$ cat src/rtl/alu_pkg.sv
// alu_pkg: shared ALU widths and the result-stage entry layout
package alu_pkg;
  localparam int ALU_DATA_W = 32;
  localparam int ALU_OP_W = 4;
  typedef struct packed {
    logic [ALU_OP_W-1:0] op;
    logic zero;
    logic [ALU_DATA_W-1:0] result;
  } alu_res_t;
endpackage

$ cat src/rtl/alu_result_stage_if.sv
// alu_result_stage_if: ALU-side and writeback-side valid/ready channels of the result stage
interface alu_result_stage_if
  import alu_pkg::*;
#(
  parameter int DATA_W = ALU_DATA_W,
  parameter int OP_W = ALU_OP_W
);
  logic in_valid;
  logic in_ready;
  logic [DATA_W-1:0] in_result;
  logic in_zero;
  logic [OP_W-1:0] in_op;
  logic out_valid;
  logic out_ready;
  logic [DATA_W-1:0] out_result;
  logic out_zero;
  logic [OP_W-1:0] out_op;
  modport master (
    output in_valid, in_result, in_zero, in_op, out_ready,
    input in_ready, out_valid, out_result, out_zero, out_op
  );
  modport slave (
    input in_valid, in_result, in_zero, in_op, out_ready,
    output in_ready, out_valid, out_result, out_zero, out_op
  );
endinterface

$ cat src/rtl/alu_res_fifo.sv
// alu_res_fifo: reset-cleared storage FIFO with registered pointers and occupancy count
module alu_res_fifo
  import alu_pkg::*;
#(
  parameter int DEPTH = 4,
  parameter int W = $bits(alu_res_t)
) (
  input  logic clk,
  input  logic rst,
  input  logic push_i,
  input  logic pop_i,
  input  logic [W-1:0] wdata_i,
  output logic [W-1:0] rdata_o,
  output logic [$clog2(DEPTH):0] count_o
);
  localparam int AW = $clog2(DEPTH);
  localparam int CW = AW + 1;
  logic [W-1:0] mem_q [DEPTH];
  logic [AW-1:0] wr_ptr_q, rd_ptr_q;
  logic [CW-1:0] count_q, count_d;
  always_comb count_d = count_q + CW'(push_i) - CW'(pop_i);
  // pointers wrap naturally because DEPTH is a power of two
  always_ff @(posedge clk or posedge rst) begin
    if (rst) begin
      mem_q <= '{default: '0};
      wr_ptr_q <= '0;
      rd_ptr_q <= '0;
      count_q <= '0;
    end else begin
      if (push_i) begin
        mem_q[wr_ptr_q] <= wdata_i;
        wr_ptr_q <= wr_ptr_q + 1'b1;
      end
      if (pop_i) rd_ptr_q <= rd_ptr_q + 1'b1;
      count_q <= count_d;
    end
  end
  assign rdata_o = mem_q[rd_ptr_q];
  assign count_o = count_q;
endmodule

$ cat src/rtl/alu_result_stage.sv
// alu_result_stage: ALU result FIFO with forwarding copy; optional zero-result counter under ALU_ZERO_CNT_EN
module alu_result_stage
  import alu_pkg::*;
#(
  parameter int DEPTH = 4,
  parameter int DATA_W = ALU_DATA_W,
  parameter int OP_W = ALU_OP_W
) (
  input  logic clk,
  input  logic rst,
  alu_result_stage_if.slave bus,
  output logic [$clog2(DEPTH):0] count_o,
  output logic [DATA_W-1:0] fwd_result_o,
  output logic fwd_zero_o
`ifdef ALU_ZERO_CNT_EN
  ,
  output logic [15:0] zero_cnt_o
`endif
);
  localparam int W = OP_W + 1 + DATA_W;
  localparam int CW = $clog2(DEPTH) + 1;
  logic push, pop;
  logic [W-1:0] head;
  logic [DATA_W-1:0] fwd_result_q, fwd_result_d;
  logic fwd_zero_q, fwd_zero_d;
  // handshake readiness comes from the registered count only
  assign bus.in_ready = count_o != CW'(DEPTH);
  assign bus.out_valid = count_o != '0;
  assign push = bus.in_valid && bus.in_ready;
  assign pop = bus.out_valid && bus.out_ready;
  assign {bus.out_op, bus.out_zero, bus.out_result} = head;
  alu_res_fifo #(.DEPTH(DEPTH), .W(W)) u_fifo (
    .clk(clk),
    .rst(rst),
    .push_i(push),
    .pop_i(pop),
    .wdata_i({bus.in_op, bus.in_zero, bus.in_result}),
    .rdata_o(head),
    .count_o(count_o)
  );
  always_comb begin
    fwd_result_d = push ? bus.in_result : fwd_result_q;
    fwd_zero_d = push ? bus.in_zero : fwd_zero_q;
  end
  always_ff @(posedge clk or posedge rst) begin
    if (rst) begin
      fwd_result_q <= '0;
      fwd_zero_q <= 1'b0;
    end else begin
      fwd_result_q <= fwd_result_d;
      fwd_zero_q <= fwd_zero_d;
    end
  end
  assign fwd_result_o = fwd_result_q;
  assign fwd_zero_o = fwd_zero_q;
`ifdef ALU_ZERO_CNT_EN
  logic [15:0] zero_cnt_q, zero_cnt_d;
  always_comb zero_cnt_d = (push && bus.in_zero && zero_cnt_q != 16'hFFFF) ? zero_cnt_q + 16'd1 : zero_cnt_q;
  always_ff @(posedge clk or posedge rst) begin
    if (rst) zero_cnt_q <= '0;
    else zero_cnt_q <= zero_cnt_d;
  end
  assign zero_cnt_o = zero_cnt_q;
`endif
endmodule

$ cat src/flat_wrapper.sv
// flat-port wrapper written by rule: the top's interface ports become plain ports
module alu_result_stage_flat import alu_pkg::*;
#(
  parameter int DEPTH = 4,
  parameter int DATA_W = ALU_DATA_W,
  parameter int OP_W = ALU_OP_W
)
  (clk, rst, count_o, fwd_result_o, fwd_zero_o, bus_in_valid, bus_in_result, bus_in_zero, bus_in_op, bus_out_ready, bus_in_ready, bus_out_valid, bus_out_result, bus_out_zero, bus_out_op);
  alu_result_stage_if #(.DATA_W(DATA_W), .OP_W(OP_W)) bus_i ();
  input  logic clk;
  input  logic rst;
  output logic [$clog2(DEPTH):0] count_o;
  output logic [DATA_W-1:0] fwd_result_o;
  output logic fwd_zero_o;
  input wire logic [$bits(bus_i.in_valid)-1:0] bus_in_valid;
  input wire logic [$bits(bus_i.in_result)-1:0] bus_in_result;
  input wire logic [$bits(bus_i.in_zero)-1:0] bus_in_zero;
  input wire logic [$bits(bus_i.in_op)-1:0] bus_in_op;
  input wire logic [$bits(bus_i.out_ready)-1:0] bus_out_ready;
  output wire logic [$bits(bus_i.in_ready)-1:0] bus_in_ready;
  output wire logic [$bits(bus_i.out_valid)-1:0] bus_out_valid;
  output wire logic [$bits(bus_i.out_result)-1:0] bus_out_result;
  output wire logic [$bits(bus_i.out_zero)-1:0] bus_out_zero;
  output wire logic [$bits(bus_i.out_op)-1:0] bus_out_op;
  assign bus_i.in_valid = bus_in_valid;
  assign bus_i.in_result = bus_in_result;
  assign bus_i.in_zero = bus_in_zero;
  assign bus_i.in_op = bus_in_op;
  assign bus_i.out_ready = bus_out_ready;
  assign bus_in_ready = bus_i.in_ready;
  assign bus_out_valid = bus_i.out_valid;
  assign bus_out_result = bus_i.out_result;
  assign bus_out_zero = bus_i.out_zero;
  assign bus_out_op = bus_i.out_op;
  alu_result_stage #(.DEPTH(DEPTH), .DATA_W(DATA_W), .OP_W(OP_W)) u_core (.clk(clk), .rst(rst), .bus(bus_i), .count_o(count_o), .fwd_result_o(fwd_result_o), .fwd_zero_o(fwd_zero_o));
endmodule
$ cat config.mk
export PLATFORM = ihp-sg13g2
export DESIGN_NAME = alu_result_stage_flat
export DESIGN_NICKNAME = d
export VERILOG_FILES = /design/src/rtl/alu_pkg.sv /design/src/rtl/alu_result_stage_if.sv /design/src/rtl/alu_res_fifo.sv /design/src/rtl/alu_result_stage.sv /design/src/flat_wrapper.sv
export SDC_FILE = /design/constraint.sdc
export NUM_CORES = 1
export LEC_CHECK = 0
export BUFFER_PORTS_ARGS = -buffer_cell sg13g2_buf_2
export CAP_MARGIN = 20
export CORE_MARGIN = 35
export CORE_UTILIZATION = 35
export CTS_CLUSTER_SIZE = 5
export DETAILED_ROUTE_END_ITERATION = 16
export GPL_TIMING_DRIVEN = 0
export PLACE_DENSITY = 0.51
export RECOVER_POWER = 100
export SYNTH_ARGS = -nofsm -noshare
export SYNTH_HDL_FRONTEND = slang
export SYNTH_SLANG_ARGS = --single-unit
$ cat constraint.sdc
create_clock -name clk -period 5.9 [get_ports clk]
set_clock_uncertainty 0.1 [all_clocks]
set_input_delay 0.885 -clock clk [delete_from_list [all_inputs] [get_ports clk]]
set_output_delay 0.885 -clock clk [all_outputs]
set_load 0.02 [all_outputs]
Yosys cells after proc, flatten, opt, wreduce, memory -nomap -nowiden
Cells that the tools add are included.

Add/sub/neg operators: 4. Multiply operators: 0. Div/mod/pow operators: 0. $lt $le $gt $ge: 3. Eq/ne operators: 1. Shifts and indexed selects: 0. Muxes and demuxes: 6. Bitwise gates (word level): 2. Reduce and logical (&&, ||, !) cells: 4.

Operators with widths (number): bitwise mux 148 bit (1); two-way mux 37 bit (3); binary-select mux 37 bit (select 2 bit) (1); demux 37 bit (select 2 bit) (1); greater-or-equal comparator 3 bit, second input constant (2); NOT 2 -> 3 bit (2); adder 2 x 1 -> 2 bit, second input constant (2); adder 3 x 1 -> 3 bit (1); logical AND 1 bit (3); < comparator 3 x 1 -> 1 bit, second input constant (1); != test 3 bit, second input constant (1); nonzero test 3 bit (1); subtractor 3 x 1 -> 3 bit (1).

Flip-flop bits (word level): 188. Latch bits: 0. Memory bits (writable): 0. Bits in read-only memories: 0. Input bits: 41. Memories: 0.

Longest topological paths before layout
Depth after elaboration: 6. Gate-level depth with buffers: 7.

Modules after synthesis
Synthesis repeated with hierarchy kept, for this count alone.

Cell total of the unflattened synthesis: 464. Area total of the unflattened synthesis: 15097.6 um^2.

By module, submodules not included: alu_res_fifo (instances 1, cells an instance 388, area an instance 12742.5 um^2); alu_result_stage (instances 1, cells an instance 76, area an instance 2355.1 um^2).

Worst setup path after synthesis
OpenSTA, ideal clock, no wires.

Path kind: register to output. Start: register u_core.u_fifo.rd_ptr_q[0]. End: output bus_out_result[18]. Arrival: 0.880 ns. Data required time: 4.915 ns. Setup slack: 4.035 ns. Cell stages (with the launch flop): 5. Cell sequence: dfrbpq_1 -> buf_1 -> buf_4 -> buf_4 -> mux4_1.

Longest elaborated chain between the ends: 4.

Ends and longest elaborated chain: start, declared (RTL line alu_res_fifo.sv:19) `logic [AW-1:0] wr_ptr_q, rd_ptr_q;`; start signal, assigned (RTL line alu_res_fifo.sv:34) `if (pop_i) rd_ptr_q <= rd_ptr_q + 1'b1;`; NOT 2 -> 3 bit (not written as such) (RTL line alu_res_fifo.sv:38) `assign rdata_o = mem_q[rd_ptr_q];`; binary-select mux 37 bit (select 2 bit) (RTL line alu_res_fifo.sv:38); two-way mux 37 bit (not written as such) (2 in a row) (RTL line alu_res_fifo.sv:38); end, declared (RTL line flat_wrapper.sv:22) `output wire logic [$bits(bus_i.out_result)-1:0] bus_out_result;`.

No other way between the ends. The select of a mux whose other input is x is not followed.

Final worst setup path
Start: register u_core.u_fifo.rd_ptr_q[0]. End: output bus_out_result[25].

The elaborated chain is that of the path after synthesis.

==> flow_metrics.py <==
metrics = {
    "status": {
        "status": "finished, violations left",
        "violations": "max-fanout violations",
    },
    "setup_path": {
        "cp-endpoint": "bus_out_result[25]",
        "crit_start": "u_core.u_fifo.rd_ptr_q[0]$_DFFE_PP0P_",
        "critical_path_arrival_ns": 2.30,
        "cp-end-kind": "output pin",
        "criticalPathCategory": "reg -> out",
        "startpoint_type": "register",
        "required_ns": 4.91,
        "cp_max_fo": 8,
        "r2r_cells": 10,
        "r2r_setup_slack_ns": 3.26,
        "rr_endpoint": "u_core.u_fifo.mem_q[120]$_DFFE_PP0P_",
        "reg2reg_from": "u_core.u_fifo.count_o[1]$_DFF_PP0_",
    },
    "die": {
        "core-area_um2": 42200,
        "placementRows": 54,
        "tap-cell-count": 0,
        "die_x_um": 277,
        "boundaryPins": 116,
        "dieArea_um2": 76700,
        "die_h_um": 277,
        "initial_core_util_pct": 35.5,
    },
    "power_and_ir_drop": {
        "p_total_mw": 5.41,
        "p_comb_share_pct": 28.0,
        "p_seq_share_pct": 49.8,
        "p_per_area_nw_per_um2": 311,
        "power.leakage_nw": 1680,
        "p_sw_mw": 1.27,
        "p_clk_share_pct": 22.2,
        "ir_drop_v": 0.00172,
        "switching_share_pct": 23.6,
        "p_int_mw": 4.13,
    },
    "clock_tree": {
        "cts_root_buf": "buf_8",
        "clkSinkCount": 188,
        "cts_tree": "done",
        "path_clk_slew_ns": 0.03,
        "clkLatencyLatePin_ns": 0.38,
        "clock_path_buffers": 3,
        "post_cts_resized": 0,
        "cts_made_buffers": 49,
        "cts_setup_buffers": 0,
        "cts-hold-fix-buffers": 0,
        "htreeDepth": 5,
    },
    "synthesis": {
        "synth_xor_area_share_pct": 0.387,
        "syn_inst": 471,
        "synth.top_cell.area_share_pct": 61.4,
        "synth-compound-area-share_pct": 0.641,
        "synthMuxAreaShare_pct": 31.3,
        "ys.flop_type": "dfrbpq_1",
        "synth_comb_area_leader": "multiplexers",
        "yosysWarnings": 1,
        "yosys.area_share.simple_pct": 1.09,
        "ys_seq_elements": 188,
        "ys_top_cells_by_area": "dfrbpq_1 (61%), mux2_1 (22%), mux4_1 (9.4%)",
        "synth.distinct_cells": 24,
        "synth_nets": 512,
        "yosysSeqAreaShare_pct": 61.4,
        "yosys.area.top_type": "dfrbpq_1",
        "synth_area_um2": 15000,
        "avgSynthCellArea_um2": 31.8,
    },
    "global_routing": {
        "grt_pass1_vias": 5463,
        "grt_max_degree": 17,
        "grt_overflow_total": 0,
        "antenna_found_initial": 0,
        "grt_pass1_wl_um": 45900,
        "grt_usage_pct": 5.39,
    },
    "detailed_routing": {
        "dr.pass1.iters": 4,
        "drt_iter0_markers": 170,
        "drt_wl_total_um": 31300,
        "postRouteAntennaNets": 0,
        "wl_per_cell_um": 44.7,
        "vias_per_cell": 6.60,
        "drc_errors": 0,
        "vias": 4623,
    },
    "placement": {
        "io_buffers": 115,
        "pre_cts_slack_ns": 2.86,
        "post-dp-hpwl_um": 24000,
        "place.gp.congestion": 0.505,
    },
    "layout": {
        "drive_gt1_share_pct": 13.3,
        "nets": 739,
        "final_util_pct": 41.1,
        "area_delta_synth_final_pct": 15.8,
        "antennaDiodeCount": 0,
    },
    "sta": {
        "rsz0062_at_grt": "no",
        "fin_crit_sh_pct": 55.7,
        "finalSetupViolations": 0,
        "fin_ws_ns": 2.61,
        "fmax_ghz": 0.304,
        "finalSetupTns_ns": 0,
        "drv_fanout": 1,
        "final_hold_viol_count": 0,
        "slew_headroom_pct": 81.2,
        "min_period_ns": 3.29,
        "slew_violations": 0,
        "tightestPinTransition_ns": 0.473,
    },
    "job": {
        "maxCapViolCount": 0,
    },
    "hold_path": {
        "hold_class": "reg -> reg",
    },
}
placed cells by master (no fill, tap or decap), drive strengths merged:
master	n
dlygate4sd3	2
a221oi	1
a21oi	5
xnor2	4
nor2	1
nor2b	2
nor3	2
nand2b	2
nand3	1
mux2	181
dfrbpq	188
mux4	37
and3	2
a21o	1
nand2	4
or2	1
nand4	1
o21ai	2
buf	255
inv	8
layer usage:
layer / wire (um) / share of wire [%] / GRT usage (%)
Metal4: 65 / 0.21 / 0
Metal3: 14200 / 46 / 8.85
Metal2: 17000 / 54 / 13.1
Metal5: 0 / 0 / 0
worst min-delay path by stage:
| stage | startpoint | to | slack, ns | depth (start not counted) |
|---|---|---|---|---|
| final | u_core.fwd_result_o[5]$_DFFE_PP0P_ | u_core.fwd_result_o[5]$_DFFE_PP0P_ | 0.21 | 1 |
| after CTS | u_core.u_fifo.mem_q[145]$_DFFE_PP0P_ | u_core.u_fifo.mem_q[145]$_DFFE_PP0P_ | 0.22 | 1 |
| after global placement | u_core.fwd_result_o[13]$_DFFE_PP0P_ | u_core.fwd_result_o[13]$_DFFE_PP0P_ | 0.21 | 1 |
| after global routing | u_core.fwd_result_o[0]$_DFFE_PP0P_ | u_core.fwd_result_o[0]$_DFFE_PP0P_ | 0.22 | 1 |
| after detailed placement | u_core.fwd_result_o[4]$_DFFE_PP0P_ | u_core.fwd_result_o[4]$_DFFE_PP0P_ | 0.21 | 1 |
| after floorplan | u_core.u_fifo.mem_q[74]$_DFFE_PP0P_ | u_core.u_fifo.mem_q[74]$_DFFE_PP0P_ | 0.20 | 1 |
worst max-delay path: stages (launching register included):
cell and delay (ns):
dfrbpq_1 0.17, buf_1 0.08, buf_1 0.18, buf_1 0.41
buf_1 0.27, buf_1 0.36, mux4_1 0.33, buf_1 0.13
flip-flops by register name, indices dropped and copies added (netlist names):
name and cells:
u_core.u_fifo.wr_ptr_q 2, u_core.fwd_result_o 32, u_core.fwd_zero_o 1, u_core.u_fifo.rd_ptr_q 2
u_core.u_fifo.count_o 3, u_core.u_fifo.mem_q 148
per-stage QoR:
stage               hold WS, ns  cells  instance area (um2)
finish                    0.211    700                17400
global route              0.223    700                17400
CTS                       0.217    700                18000
detailed placement        0.209    647                16500
global placement          0.208    586                16000
floorplan                 0.198    471                15000
final cells by class:
cell class              instances  area, um2
fillers                      2472      24900
flip-flops and latches        188       9210
multi-input cells             247       4990
clock buffers                  49       1500
repair buffers                176       1350
plain buffers                  32        259
clock inverters                 4       21.8
inverters                       4       21.8
power by group through the flow:
stage	Clock, mW	Sequential, mW	Combinational (mW)
after floorplan	0	2.69	1.17
after global placement	0	2.71	1.68
after detailed placement	0	2.71	1.74
after CTS	1.22	2.70	1.74
after global routing	1.27	2.74	1.66
final	1.20	2.69	1.51
cells by family after synthesis:
kind of cell,Yosys count
buffers and inverters,36
muxes,218
DFF,188
and+or+nand+nor,16
AOI/OAI and AO/OA,9
xor gates and xnor gates,4
cells in the mapped netlist (2+ instances only):
cell type,n
nand2b_1,2
buf_1,4
buf_8,8
o21ai_1,2
dfrbpq_1,188
inv_1,4
nor3_2,2
mux4_1,37
xnor2_1,4
a21oi_1,4
mux2_1,181
buf_4,4
and3_1,2
buf_2,7
nand2_1,4
buf_16,9
nor2b_1,2
Note: power is estimated with default switching activity, not from simulation.
